File: config.mk
export PLATFORM = ihp-sg13g2
export DESIGN_NAME = alu_exec_unit
export DESIGN_NICKNAME = d
export VERILOG_FILES = /design/src/rtl/alu_exec_unit.sv
export SDC_FILE = /design/constraint.sdc
export NUM_CORES = 1
export LEC_CHECK = 0
export BUFFER_PORTS_ARGS = -buffer_cell sg13g2_buf_4
export CORE_ASPECT_RATIO = 1.1
export CORE_MARGIN = 25
export CORE_UTILIZATION = 43
export DETAILED_ROUTE_END_ITERATION = 8
export GPL_TIMING_DRIVEN = 0
export SYNTH_ARGS = -nofsm -noshare
export SYNTH_HDL_FRONTEND = slang
export SYNTH_SLANG_ARGS = --single-unit
File: constraint.sdc
create_clock -name vclk -period 3.2
set_input_delay 0.64 -clock vclk [all_inputs]
set_output_delay 0.64 -clock vclk [all_outputs]
set_load 0.02 [all_outputs]
File: src/rtl/alu_exec_unit.sv
// RV32I execute-stage ALU with branch compare; RV32M multiply and iterative
// radix-2 divide are built only when RV32M_EN is defined.
module alu_exec_unit #(
  parameter int DATA_WIDTH = 32,
  parameter int DIV_CYCLES = 32
) (
  input  logic                  clk,
  input  logic                  rst,
  input  logic [DATA_WIDTH-1:0] ALUop1,
  input  logic [DATA_WIDTH-1:0] ALUop2,
  input  logic [3:0]            ALUctrl,
  input  logic                  mul_sel,
  output logic [DATA_WIDTH-1:0] ALUout,
  output logic                  EQ,
  output logic                  div_ready
);
  localparam int W = DATA_WIDTH;

  logic [W-1:0] alu_res;
  logic [4:0]   shamt;
  assign shamt = ALUop2[4:0];

  always_comb begin
    case (ALUctrl)
      4'b1000: alu_res = ALUop1 - ALUop2;
      4'b0001: alu_res = ALUop1 << shamt;
      4'b0101: alu_res = ALUop1 >> shamt;
      4'b1101: alu_res = $signed(ALUop1) >>> shamt;
      4'b0010: alu_res = {{(W-1){1'b0}}, $signed(ALUop1) < $signed(ALUop2)};
      4'b0011: alu_res = {{(W-1){1'b0}}, ALUop1 < ALUop2};
      4'b0100: alu_res = ALUop1 ^ ALUop2;
      4'b0110: alu_res = ALUop1 | ALUop2;
      4'b0111: alu_res = ALUop1 & ALUop2;
      default: alu_res = ALUop1 + ALUop2;
    endcase
  end

  // Branch condition follows funct3 regardless of mul_sel.
  always_comb begin
    case (ALUctrl[2:0])
      3'b000:  EQ = ALUop1 == ALUop2;
      3'b001:  EQ = ALUop1 != ALUop2;
      3'b100:  EQ = $signed(ALUop1) < $signed(ALUop2);
      3'b101:  EQ = $signed(ALUop1) >= $signed(ALUop2);
      3'b110:  EQ = ALUop1 < ALUop2;
      3'b111:  EQ = ALUop1 >= ALUop2;
      default: EQ = 1'b0;
    endcase
  end

`ifdef RV32M_EN
  typedef enum logic [1:0] {IDLE, BUSY, DONE} div_state_t;
  localparam int CW = $clog2(DIV_CYCLES + 1);
  localparam int PW = 2 * W + 2;

  div_state_t    state, state_nxt;
  logic [CW-1:0] cnt;
  logic [W-1:0]  lat_a, lat_b, dvs, quo, rem;
  logic [1:0]    lat_op;
  logic          div_req, match, div_hit, sgn_in, sgn_lat;
  logic [W:0]    shl, diff;
  logic [W-1:0]  a_mag, b_mag, q_fix, r_fix, div_res, mul_res;
  logic signed [W:0]    ma, mb;
  logic signed [PW-1:0] prod;
  logic          unused_prod;

  // One 33x33 signed multiplier covers all four variants via the extension bit.
  assign ma      = {(ALUctrl[1:0] != 2'b11) & ALUop1[W-1], ALUop1};
  assign mb      = {~ALUctrl[1] & ALUop2[W-1], ALUop2};
  assign prod    = PW'(ma) * PW'(mb);
  assign mul_res = (ALUctrl[1:0] == 2'b00) ? prod[W-1:0] : prod[2*W-1:W];
  assign unused_prod = &{1'b0, prod[PW-1:2*W]};

  assign div_req = mul_sel & ALUctrl[2];
  assign match   = div_req && ALUop1 == lat_a && ALUop2 == lat_b && ALUctrl[1:0] == lat_op;
  assign div_hit = (state == DONE) && match;

  assign sgn_in = ~ALUctrl[0];
  assign a_mag  = (sgn_in & ALUop1[W-1]) ? -ALUop1 : ALUop1;
  assign b_mag  = (sgn_in & ALUop2[W-1]) ? -ALUop2 : ALUop2;

  // Restoring step: no borrow means the shifted remainder covers the divisor.
  assign shl  = {rem, quo[W-1]};
  assign diff = shl - {1'b0, dvs};

  assign sgn_lat = ~lat_op[0];
  assign q_fix   = (lat_b == '0) ? '1 :
                   (sgn_lat & (lat_a[W-1] ^ lat_b[W-1])) ? -quo : quo;
  assign r_fix   = (lat_b == '0) ? lat_a : (sgn_lat & lat_a[W-1]) ? -rem : rem;
  assign div_res = lat_op[1] ? r_fix : q_fix;

  always_comb begin
    state_nxt = state;
    case (state)
      IDLE:    if (div_req) state_nxt = BUSY;
      BUSY:    if (cnt == CW'(1)) state_nxt = DONE;
      DONE:    if (!match) state_nxt = IDLE;
      default: state_nxt = IDLE;
    endcase
  end

  always_ff @(posedge clk) begin
    if (rst) begin
      state  <= IDLE;
      cnt    <= '0;
      lat_a  <= '0;
      lat_b  <= '0;
      lat_op <= '0;
      dvs    <= '0;
      quo    <= '0;
      rem    <= '0;
    end else begin
      state <= state_nxt;
      if (state == IDLE && div_req) begin
        lat_a  <= ALUop1;
        lat_b  <= ALUop2;
        lat_op <= ALUctrl[1:0];
        dvs    <= b_mag;
        quo    <= a_mag;
        rem    <= '0;
        cnt    <= CW'(DIV_CYCLES);
      end else if (state == BUSY) begin
        cnt <= cnt - CW'(1);
        if (!diff[W]) begin
          rem <= diff[W-1:0];
          quo <= {quo[W-2:0], 1'b1};
        end else begin
          rem <= shl[W-1:0];
          quo <= {quo[W-2:0], 1'b0};
        end
      end
    end
  end

  always_comb begin
    ALUout    = alu_res;
    div_ready = 1'b1;
    if (mul_sel) begin
      if (!ALUctrl[2]) begin
        ALUout = mul_res;
      end else begin
        ALUout    = div_hit ? div_res : '0;
        div_ready = div_hit;
      end
    end
  end
`else
  logic unused_ok;
  assign unused_ok = &{1'b0, clk, rst, mul_sel};
  assign ALUout    = alu_res;
  assign div_ready = 1'b1;
`endif
endmodule

==> metrics.csv, run 1 <==
stage;metric;value;unit
outcome;status;finished with violations;
outcome;failing checks;negative setup slack;
detailed_routing;vias per inst;7.13;
hold_path;worst hold path class;in -> out;
critical_path;Required @ worst endpoint;2.56;ns
pwr;Net Switching;760;uW
place;GPL Wtd Cong;0.679;
floorplanning;Starting Density;0.442;
detailed_routing;routed length per placed instance;32.8;um
synth;Syn Inst Count;1530;
sta;Slew Viols, Final;0;
pwr;switching share of total power;0.572;
finish;# diodes;0;
floorplanning;boundary pin count;105;
floorplanning;Die Span X;226;um
sta;f_max;263;MHz
critical_path;type of the worst setup path;in -> out;
pwr;P_comb;1330;uW
finish;clkbuf count;0;
critical_path;crit-path max FO;5;
detailed_routing;Pre-Repair DR Iteration Count;5;
floorplanning;row cnt;50;
sta;Final setup viols;25;
place;IO Port Bufs;44;
critical_path;Worst setup SP type;input port;
pwr;Power Total;1330;uW
pwr;Seq. pwr;0;uW
synth;Synth area leaders;o21ai_1 15%, mux2_1 13%, nor2_1 12%;
floorplanning;die area;55200;um2
pwr;logic gate share of total power;0.999;
global_routing;gr ovfl total;0;
floorplanning;tap cells;0;
pwr;Pwr top;combinational logic;
critical_path;Arr. time, crit path;3.16;ns
detailed_routing;vias after detailed routing;13000;
detailed_routing;Iter 0 DRT Violations;1515;
finish;number of flip-flops and latches;0;
synth;dominant cell type by area after synthesis;o21ai_1;
finish;# nets final;1893;
sta;RSZ-0062 raised after global routing;true;
synth;Avg Inst Size Synth;9.60;um2
run;max-cap viol count;0;
sta;period utilisation layout;1.19;
finish;Area growth, synth to finish;25.0;%
global_routing;first-pass GRT wire length;85.2;mm
pwr;Internal Power;568;uW
synth;top cell type's share of synthesized area;0.145;
pwr;Seq pwr share;0;
floorplanning;die height;244;um
pwr;cell area power density;72.4;nW/um2
clocking;hold-fix buffers at CTS;0;
global_routing;largest net degree at the start of global routing;9;
finish;Filler cells;2080;
sta;worst rel slew slack;0.852;
sta;WHS;1.56;ns
synth;Post-Syn Area;14700;um2
detailed_routing;drt total wl;59.6;mm
place;HPWL Detailed;48.2;mm
synth;Yosys cell types;36;
sta;Slew @ Worst Pin;0.372;ns
synth;proportion of synthesized chip area in sequential cells;0;
finish;Final Core Density;0.553;
critical_path;Critical Path Sink Type;output pin;
floorplanning;Core Region;33200;um2
synth;cell with the most instances after synthesis;nor2_1;
detailed_routing;Final ANT Viol Nets;0;
sta;setup TNS after final layout;-9.51;ns
sta;final worst slack;-0.605;ns
synth;syn_nets;1601;
sta;Period minus WS final;3.80;ns
finish;ratio of cells with drive above 1 in the final layout;0.131;
pwr;largest vdd supply drop;1.87;mV
synth;YS warnings;0;
finish;sequential standard cell area;0;um2
detailed_routing;Post-route DRC;0;
synth;commonest cells in the netlist;237 x nor2_1, 235 x o21ai_1, 164 x buf_1, 163 x nand2_1, 153 x a21oi_1;
global_routing;antenna violations before repair;0;
sta;final hold vios;0;
sta;max-fanout violation count;0;
pwr;LEAKAGE;1.02;uW
global_routing;total global-route track usage;0.135;
global_routing;vias in the first global route;11700;
==> power groups by stage <==
| stage | sequential (uW) | combinational (uW) | clock (uW) |
|---|---|---|---|
| detailed placement | 0 | 1130 | 0 |
| global placement | 0 | 1080 | 0 |
| floorplan | 0 | 754 | 0 |
| CTS | 0 | 1220 | 0 |
| global route | 0 | 1410 | 0 |
==> placed cells by master (no fill, tap or decap), types with 5 or more instances in the layout <==
master    synthesis  layout
buf_1           164     307
o21ai_1         235     235
nor2_1          237     230
nand2_1         163     156
a21oi_1         153     135
mux2_1          107     107
buf_2            22      83
buf_4             7      56
inv_1            58      55
a221oi_1         45      45
a22oi_1          38      38
nand3_1          36      36
xnor2_1          33      33
buf_8             3      29
and2_1           30      28
nand2b_1         28      27
nor3_1           31      26
a21o_1           27      26
xor2_1           26      26
nor2b_1          22      19
a21oi_2           1      19
or2_1            14      14
buf_16            1      12
nor4_1           14      10
nor2_2            2       9
nand2_2           1       8
nand3b_1          7       7
nand4_1           7       7
and3_1            7       6
nor3_2            0       5
nor4_2            1       5
==> layout make-up <==
type,count,area [um2],area share
repair buffers,298,3150,0.171
plain buffers,189,1870,0.102
inverters,59,332,0.0181
tie cells,1,7.26,0.000395
multi-input cells,1273,13000,0.708
==> cell families after synthesis <==
| family | share of synthesized area |
|---|---|
| AND/OR/NAND/NOR | 0.333 |
| AO/OA/AOI/OAI | 0.336 |
| buffers and inverters | 0.132 |
| multiplexers | 0.140 |
| XOR/XNOR | 0.0583 |
| other | 0.000494 |
==> per-stage QoR <==
step / setup slack (ns) / instances / area, um2
after floorplan: -0.0000995 / 1530 / 14800
after global placement: -0.651 / 1574 / 15500
after detailed placement: -0.851 / 1690 / 16300
after CTS: -0.545 / 1797 / 17700
after global routing: -0.723 / 1820 / 18400
final: -0.605 / 1820 / 18400
==> layer usage <==
layer   wire length, um  track usage
Metal5              456            0
Metal4             8090       0.0162
Metal3            26000        0.213
Metal2            25100        0.326
==> worst max-delay path, stage by stage <==
cell and delay (ns):
buf_16 0.05, buf_16 0.06, and3_1 0.11, a221oi_1 0.04
buf_2 0.12, buf_1 0.07, o21ai_1 0.13, nand3_1 0.22
nor4_2 0.16, buf_1 0.11, buf_1 0.07, buf_1 0.06
buf_1 0.07, buf_1 0.07, buf_1 0.07, buf_1 0.06
buf_1 0.07, nor3_1 0.07, a21oi_2 0.11, a21o_1 0.12
o21ai_1 0.09, nor2_1 0.09, a21oi_1 0.06, xnor2_1 0.11
o21ai_1 0.16, buf_4 0.16
==> repair_timing <==
action                                  4_1_cts  5_1_grt
resized for setup                           113      114
setup buffers                               116       60
pin swaps                                    67       76
endpoints found under the setup margin       33       33
==> worst paths after layout <==
kind | from | to | slack (ns) | depth (start not counted)
hold / removal | ALUctrl[0] | EQ | 1.56 | 4
setup / recovery | ALUop1[0] | ALUout[15] | -0.60 | 26
No activity file was read; power rests on OpenSTA's default activity.
==> run 2: changes to the inputs <==
--- a/config.mk
+++ b/config.mk
@@ -7,7 +7,7 @@
 export LEC_CHECK = 0
 export BUFFER_PORTS_ARGS = -buffer_cell sg13g2_buf_4
 export CORE_ASPECT_RATIO = 1.1
-export CORE_MARGIN = 25
+export CORE_MARGIN = 20
 export CORE_UTILIZATION = 43
 export DETAILED_ROUTE_END_ITERATION = 8
 export GPL_TIMING_DRIVEN = 0
==> metrics.csv, run 2 (same netlist as run 1, synthesis figures left out) <==
stage;metric;value;unit;change
critical_path;critical path's top delay family;compound AO/OA/AOI/OAI gates;;was buffers and inverters
place;DP Cell Count;1690;;unchanged
place;IO Port Bufs;44;;unchanged
pwr;Seq. pwr;0;uW;
finish;sequential standard cell area;0;um2;unchanged
finish;# nets final;1863;;was 1893
detailed_routing;Final ANT Viol Nets;0;;unchanged
finish;commonest non-fill, non-tap cell in the layout;buf_1;;unchanged
finish;Final Core Density;0.542;;was 0.553
critical_path;Critical Path Sink Type;output pin;;unchanged
floorplanning;Core Region;33200;um2;unchanged
hold_path;Min-Delay Startpoint;ALUctrl[0];;unchanged
sta;Period minus WS final;3.72;ns;was 3.80 ns
clocking;hold-fix buffers at CTS;0;;unchanged
sta;RSZ-0062 raised after global routing;true;;unchanged
detailed_routing;vias after detailed routing;12800;;was 13.0k
critical_path;Slowest cell on crit path;a221oi_1;;was nand3_1
critical_path;crit-path max FO;5;;unchanged
critical_path;CP bufs+invs;6;;was 13
finish;post-route insts no fill;1790;;was 1820
sta;max-fanout violation count;0;;unchanged
pwr;Net Switching;744;uW;was 760 uW
critical_path;Critical Path Start;ALUop1[0];;unchanged
floorplanning;tap cells;0;;unchanged
pwr;LEAKAGE;1.03;uW;was 1.02 uW
pwr;cell area power density;71.9;nW/um2;was 72.4 nW/um2
place;GPL Wtd Cong;0.681;;was 0.679
pwr;P_comb;1290;uW;was 1330 uW
sta;f_max;269;MHz;was 263 MHz
critical_path;Required @ worst endpoint;2.56;ns;about the same
floorplanning;Starting Density;0.442;;unchanged
detailed_routing;Iter 0 DRT Violations;1300;;was 1515
finish;clkbuf count;0;;unchanged
critical_path;crit-path max cell delay;0.26;ns;was 0.22 ns
pwr;switching share of total power;0.575;;was 0.572
detailed_routing;Routed Metal3 length;25.0;mm;was 26.0 mm
pwr;Pwr top;combinational logic;;unchanged
finish;ratio of cells with drive above 1 in the final layout;0.120;;was 0.131
place;HPWL Detailed;47.5;mm;was 48.2 mm
global_routing;first-pass GRT wire length;83.8;mm;was 85.2 mm
floorplanning;row cnt;50;;unchanged
detailed_routing;Post-route DRC;0;;unchanged
detailed_routing;wl on Metal2;24.0;mm;was 25.1 mm
floorplanning;die area;50600;um2;was 55200 um2
detailed_routing;routed length per placed instance;32.3;um;was 32.8 um
pwr;largest vdd supply drop;1.03;mV;was 1.87 mV
floorplanning;die height;234;um;was 244 um
finish;Area growth, synth to finish;22.6;%;was 25.0%
pwr;logic gate share of total power;0.999;;about the same
critical_path;Worst setup SP type;input port;;unchanged
pwr;Internal Power;550;uW;was 568 uW
detailed_routing;Pre-Repair DR Iteration Count;5;;unchanged
sta;Final setup viols;29;;was 25
run;max-cap viol count;0;;unchanged
pwr;Seq pwr share;0;;about the same
outcome;failing checks;negative setup slack;;unchanged
finish;Final Cell Area;18000;um2;was 18400 um2
critical_path;crit-path cells;buf_16 > a21o_1 > a221oi_1 > buf_2 > buf_1 > o21ai_1 > a21o_1 > and3_1 > or3_1 > a221oi_1 > buf_2 > nor3_2 > nor4_2 > buf_2 > a21oi_1 > nand2b_1 > o21ai_1 > nor2b_1 > o21ai_1 > buf_4;;
global_routing;largest net degree at the start of global routing;9;;unchanged
sta;Slew Viols, Final;0;;unchanged
sta;Slew @ Worst Pin;0.406;ns;was 0.372 ns
critical_path;Arr. time, crit path;3.08;ns;was 3.16 ns
sta;setup TNS after final layout;-9.17;ns;was -9.51 ns
critical_path;type of the worst setup path;in -> out;;unchanged
sta;period utilisation layout;1.16;;was 1.19
sta;final hold vios;0;;unchanged
sta;final worst slack;-0.516;ns;was -0.605 ns
place;placed cell area;16300;um2;unchanged
detailed_routing;vias per inst;7.14;;was 7.13
detailed_routing;Metal4 wire len;8.01;mm;was 8.09 mm
finish;most frequent cells in the layout;297 x buf_1, 235 x o21ai_1, 233 x nor2_1, 156 x nand2_1, 136 x a21oi_1;;was 307 x buf_1, 235 x o21ai_1, 230 x nor2_1, 156 x nand2_1, 135 x a21oi_1
hold_path;worst hold path class;in -> out;;unchanged
floorplanning;Die Span X;216;um;was 226 um
floorplanning;boundary pin count;105;;unchanged
global_routing;vias in the first global route;11700;;about the same
detailed_routing;drt total wl;57.8;mm;was 59.6 mm
outcome;status;finished with violations;;unchanged
global_routing;gr ovfl total;0;;unchanged
finish;# diodes;0;;unchanged
finish;number of flip-flops and latches;0;;unchanged
global_routing;total global-route track usage;0.144;;was 0.135
global_routing;antenna violations before repair;0;;unchanged
sta;worst rel slew slack;0.838;;was 0.852
## run 2: changes by cell type in the layout (fill, tap and decap cells not counted), moves of 2 or more
cell	previous run	this run
and2_1	28	30
nor2_1	230	233
buf_4	56	63
and2_2	2	0
buf_8	29	17
buf_2	83	67
buf_1	307	297
nor2_2	9	6
## run 2: power groups by stage
| stage | Sequential (uW) | Clock, uW | Combinational, uW |
|---|---|---|---|
| after global routing | 0 | 0 | 1380 |
| after detailed placement | 0 | 0 | 1120 |
| after CTS | 0 | 0 | 1190 |
| after global placement | 0 | 0 | 1080 |
| after floorplan | 0 | 0 | 754 |
## run 2: layer usage
metal	track usage	vias up	share of wire
Metal1	-	5772	-
Metal2	0.340	5932	0.41
Metal3	0.223	1003	0.43
Metal4	0.0242	79	0.14
Metal5	0.00401	-	0.014
## run 2: through the flow
stage | hold slack [ns] | setup WS (ns) | total power (uW)
finish | 1.56 | -0.516 | 1290
global route | 1.58 | -0.738 | 1380
CTS | 1.55 | -0.527 | 1190
detailed placement | 1.55 | -0.874 | 1120
global placement | 1.57 | -0.646 | 1080
floorplan | 1.48 | -0.0000995 | 754
## run 2: layout make-up
| class | count | area [um2] |
|---|---|---|
| tie | 1 | 7.26 |
| multi-input combinational | 1273 | 13000 |
| fill | 2117 | 15200 |
| timing repair buffer | 264 | 2820 |
| buffer | 193 | 1850 |
| inverter | 59 | 336 |
## run 2: timing repair
| action | in CTS | in global routing |
|---|---|---|
| setup endpoints to repair | 33 | 33 |
| gates resized for setup | 81 | 94 |
| pin swaps | 56 | 54 |
| setup buffers | 87 | 46 |
## run 2: worst paths after layout
| check | to | slack, ns | depth (start not counted) |
|---|---|---|---|
| worst max-delay path | ALUout[28] | -0.52 | 20 |
| worst min-delay path | EQ | 1.56 | 4 |
==> run 3: changes to the inputs <==
--- a/config.mk
+++ b/config.mk
@@ -8,9 +8,10 @@
 export BUFFER_PORTS_ARGS = -buffer_cell sg13g2_buf_4
 export CORE_ASPECT_RATIO = 1.1
 export CORE_MARGIN = 20
-export CORE_UTILIZATION = 43
+export CORE_UTILIZATION = 45
 export DETAILED_ROUTE_END_ITERATION = 8
 export GPL_TIMING_DRIVEN = 0
+export RECOVER_POWER = 50
 export SYNTH_ARGS = -nofsm -noshare
 export SYNTH_HDL_FRONTEND = slang
 export SYNTH_SLANG_ARGS = --single-unit
==> metrics.csv, run 3 (same netlist as run 1, synthesis figures left out) <==
stage;metric;value;unit;change
outcome;status;finished with violations;;unchanged
outcome;failing checks;negative setup slack;;unchanged
sta;max-fanout violation count;0;;unchanged
place;IO Port Bufs;44;;unchanged
critical_path;type of the worst setup path;in -> out;;unchanged
finish;# diodes;0;;unchanged
detailed_routing;Final ANT Viol Nets;0;;unchanged
pwr;Seq. pwr;0;uW;
global_routing;vias in the first global route;11800;;was 11.7k
global_routing;largest net degree at the start of global routing;9;;unchanged
critical_path;CP bufs+invs;8;;was 6
place;Post-Place Worst Slack;-0.873;ns;was -0.874 ns
hold_path;WHS Path Cells;4;;unchanged
finish;multi-input logic area;13000;um2;about the same
detailed_routing;routed length per placed instance;32.4;um;was 32.3 um
floorplanning;die height;230;um;was 234 um
sta;Final setup viols;24;;was 29
finish;Area growth, synth to finish;23.8;%;was 22.6%
global_routing;gr ovfl total;0;;unchanged
sta;worst rel slew slack;0.822;;was 0.838
finish;clkbuf count;0;;unchanged
sta;period utilisation layout;1.16;;about the same
sta;final hold vios;0;;unchanged
floorplanning;Starting Density;0.462;;was 0.442
detailed_routing;drt total wl;58.2;mm;was 57.8 mm
clocking;hold-fix buffers at CTS;0;;unchanged
finish;number of flip-flops and latches;0;;unchanged
critical_path;Required @ worst endpoint;2.56;ns;about the same
pwr;P_comb;1310;uW;was 1290 uW
critical_path;Slowest cell on crit path;a221oi_1;;unchanged
detailed_routing;Pre-Repair DR Iteration Count;5;;unchanged
finish;ratio of cells with drive above 1 in the final layout;0.131;;was 0.120
pwr;Pwr top;combinational logic;;unchanged
floorplanning;Core Region;31800;um2;was 33200 um2
critical_path;Critical Path Sink Type;output pin;;unchanged
critical_path;crit-path max cell delay;0.22;ns;was 0.26 ns
detailed_routing;vias per inst;7.19;;was 7.14
finish;Filler cells;1977;;was 2117
floorplanning;Die Span X;212;um;was 216 um
floorplanning;die area;48700;um2;was 50600 um2
pwr;Internal Power;560;uW;was 550 uW
pwr;Net Switching;753;uW;was 744 uW
sta;RSZ-0062 raised after global routing;true;;unchanged
sta;Period minus WS final;3.72;ns;about the same
critical_path;Worst path most repeated cell;o21ai_1;;
global_routing;first-pass GRT wire length;84.2;mm;was 83.8 mm
sta;Slew @ Worst Pin;0.447;ns;was 0.406 ns
finish;Final Cell Area;18200;um2;was 18000 um2
global_routing;antenna violations before repair;0;;unchanged
pwr;logic gate share of total power;0.999;;about the same
floorplanning;boundary pin count;105;;unchanged
hold_path;Worst Hold Path EP;EQ;;unchanged
sta;Slew Viols, Final;0;;unchanged
critical_path;critical path's top delay family;compound AO/OA/AOI/OAI gates;;unchanged
pwr;largest vdd supply drop;2.04;mV;was 1.03 mV
floorplanning;row cnt;49;;was 50
place;GPL Wtd Cong;0.675;;was 0.681
place;placed cell area;16300;um2;unchanged
detailed_routing;vias after detailed routing;12900;;was 12.8k
detailed_routing;Post-route DRC;0;;unchanged
run;max-cap viol count;0;;unchanged
finish;commonest non-fill, non-tap cell in the layout;buf_1;;unchanged
finish;# nets final;1869;;was 1863
sta;f_max;269;MHz;about the same
sta;final worst slack;-0.519;ns;was -0.516 ns
pwr;Seq pwr share;0;;about the same
finish;sequential standard cell area;0;um2;unchanged
critical_path;Worst setup SP type;input port;;unchanged
finish;most frequent cells in the layout;289 x buf_1, 235 x o21ai_1, 229 x nor2_1, 159 x nand2_1, 130 x a21oi_1;;was 297 x buf_1, 235 x o21ai_1, 233 x nor2_1, 156 x nand2_1, 136 x a21oi_1
critical_path;crit-path max FO;8;;was 5
pwr;LEAKAGE;0.944;uW;was 1.03 uW
pwr;switching share of total power;0.573;;was 0.575
floorplanning;tap cells;0;;unchanged
critical_path;crit-path cells;buf_8 > buf_16 > nand2b_1 > buf_2 > nand3_1 > nand3b_1 > a221oi_1 > o21ai_1 > buf_2 > a221oi_1 > buf_4 > o21ai_1 > o21ai_1 > a221oi_1 > buf_2 > o21ai_1 > nand3_1 > buf_4 > xor2_1 > nand2_1 > nand4_1 > buf_4;;was buf_16 > a21o_1 > a221oi_1 > buf_2 > buf_1 > o21ai_1 > a21o_1 > and3_1 > or3_1 > a221oi_1 > buf_2 > nor3_2 > nor4_2 > buf_2 > a21oi_1 > nand2b_1 > o21ai_1 > nor2b_1 > o21ai_1 > buf_4
hold_path;Min-Delay Startpoint;ALUctrl[0];;unchanged
global_routing;total global-route track usage;0.153;;was 0.144
place;HPWL Detailed;47.9;mm;was 47.5 mm
critical_path;Arr. time, crit path;3.08;ns;about the same
detailed_routing;Iter 0 DRT Violations;1377;;was 1300
hold_path;worst hold path class;in -> out;;unchanged
pwr;cell area power density;72.3;nW/um2;was 71.9 nW/um2
run 3: worst min-delay path, cell delays in order:
cell and delay (ns):
buf_8 0.05, a21oi_1 0.06, a21o_1 0.10, buf_8 0.08
run 3: worst max-delay path by stage:
stage	start	end	slack, ns	depth (start not counted)
floorplan	ALUop1[11]	ALUout[31]	-0.0001	17
global placement	ALUop1[15]	EQ	-0.67	17
detailed placement	ALUop1[14]	EQ	-0.87	19
CTS	ALUop1[0]	ALUout[31]	-0.53	21
global route	ALUop2[0]	ALUout[20]	-0.70	21
finish	ALUop1[10]	ALUout[31]	-0.52	22
run 3: power by group through the flow:
stage	sequential [uW]	clock (uW)	combinational, uW
CTS	0	0	1210
global placement	0	0	1070
detailed placement	0	0	1120
global route	0	0	1390
floorplan	0	0	754
run 3: metrics by stage:
stage	total power (uW)	instances	setup TNS (ns)	util	hold slack, ns
6_report	1310	1796	-6.64	0.571	1.57
5_1_grt	1390	1796	-10.88	0.571	1.58
4_1_cts	1210	1776	-9.11	0.549	1.56
3_5_place_dp	1120	1690	-15.83	0.513	1.55
3_3_place_gp	1070	1574	-8.64	0.486	1.57
2_1_floorplan	754	1530	-0.0000995	-	1.48
run 3: per-layer routing:
layer	GRT usage	part of all wire	wire (um)
Metal2	0.361	0.40	23400
Metal3	0.242	0.44	25600
Metal4	0.0245	0.15	8760
Metal5	0	0.0072	418
run 3: repair_timing:
| item | CTS | global route |
|---|---|---|
| pin swaps | 60 | 78 |
| resized for setup | 114 | 106 |
| setup buffers | 94 | 51 |
| endpoints found under the setup margin | 33 | 33 |
run 3: cell type report:
type	instances	area share
multi-input cells	1273	0.716
plain buffers	193	0.105
repair buffers	270	0.160
tie cells	1	0.000399
inverters	59	0.0184
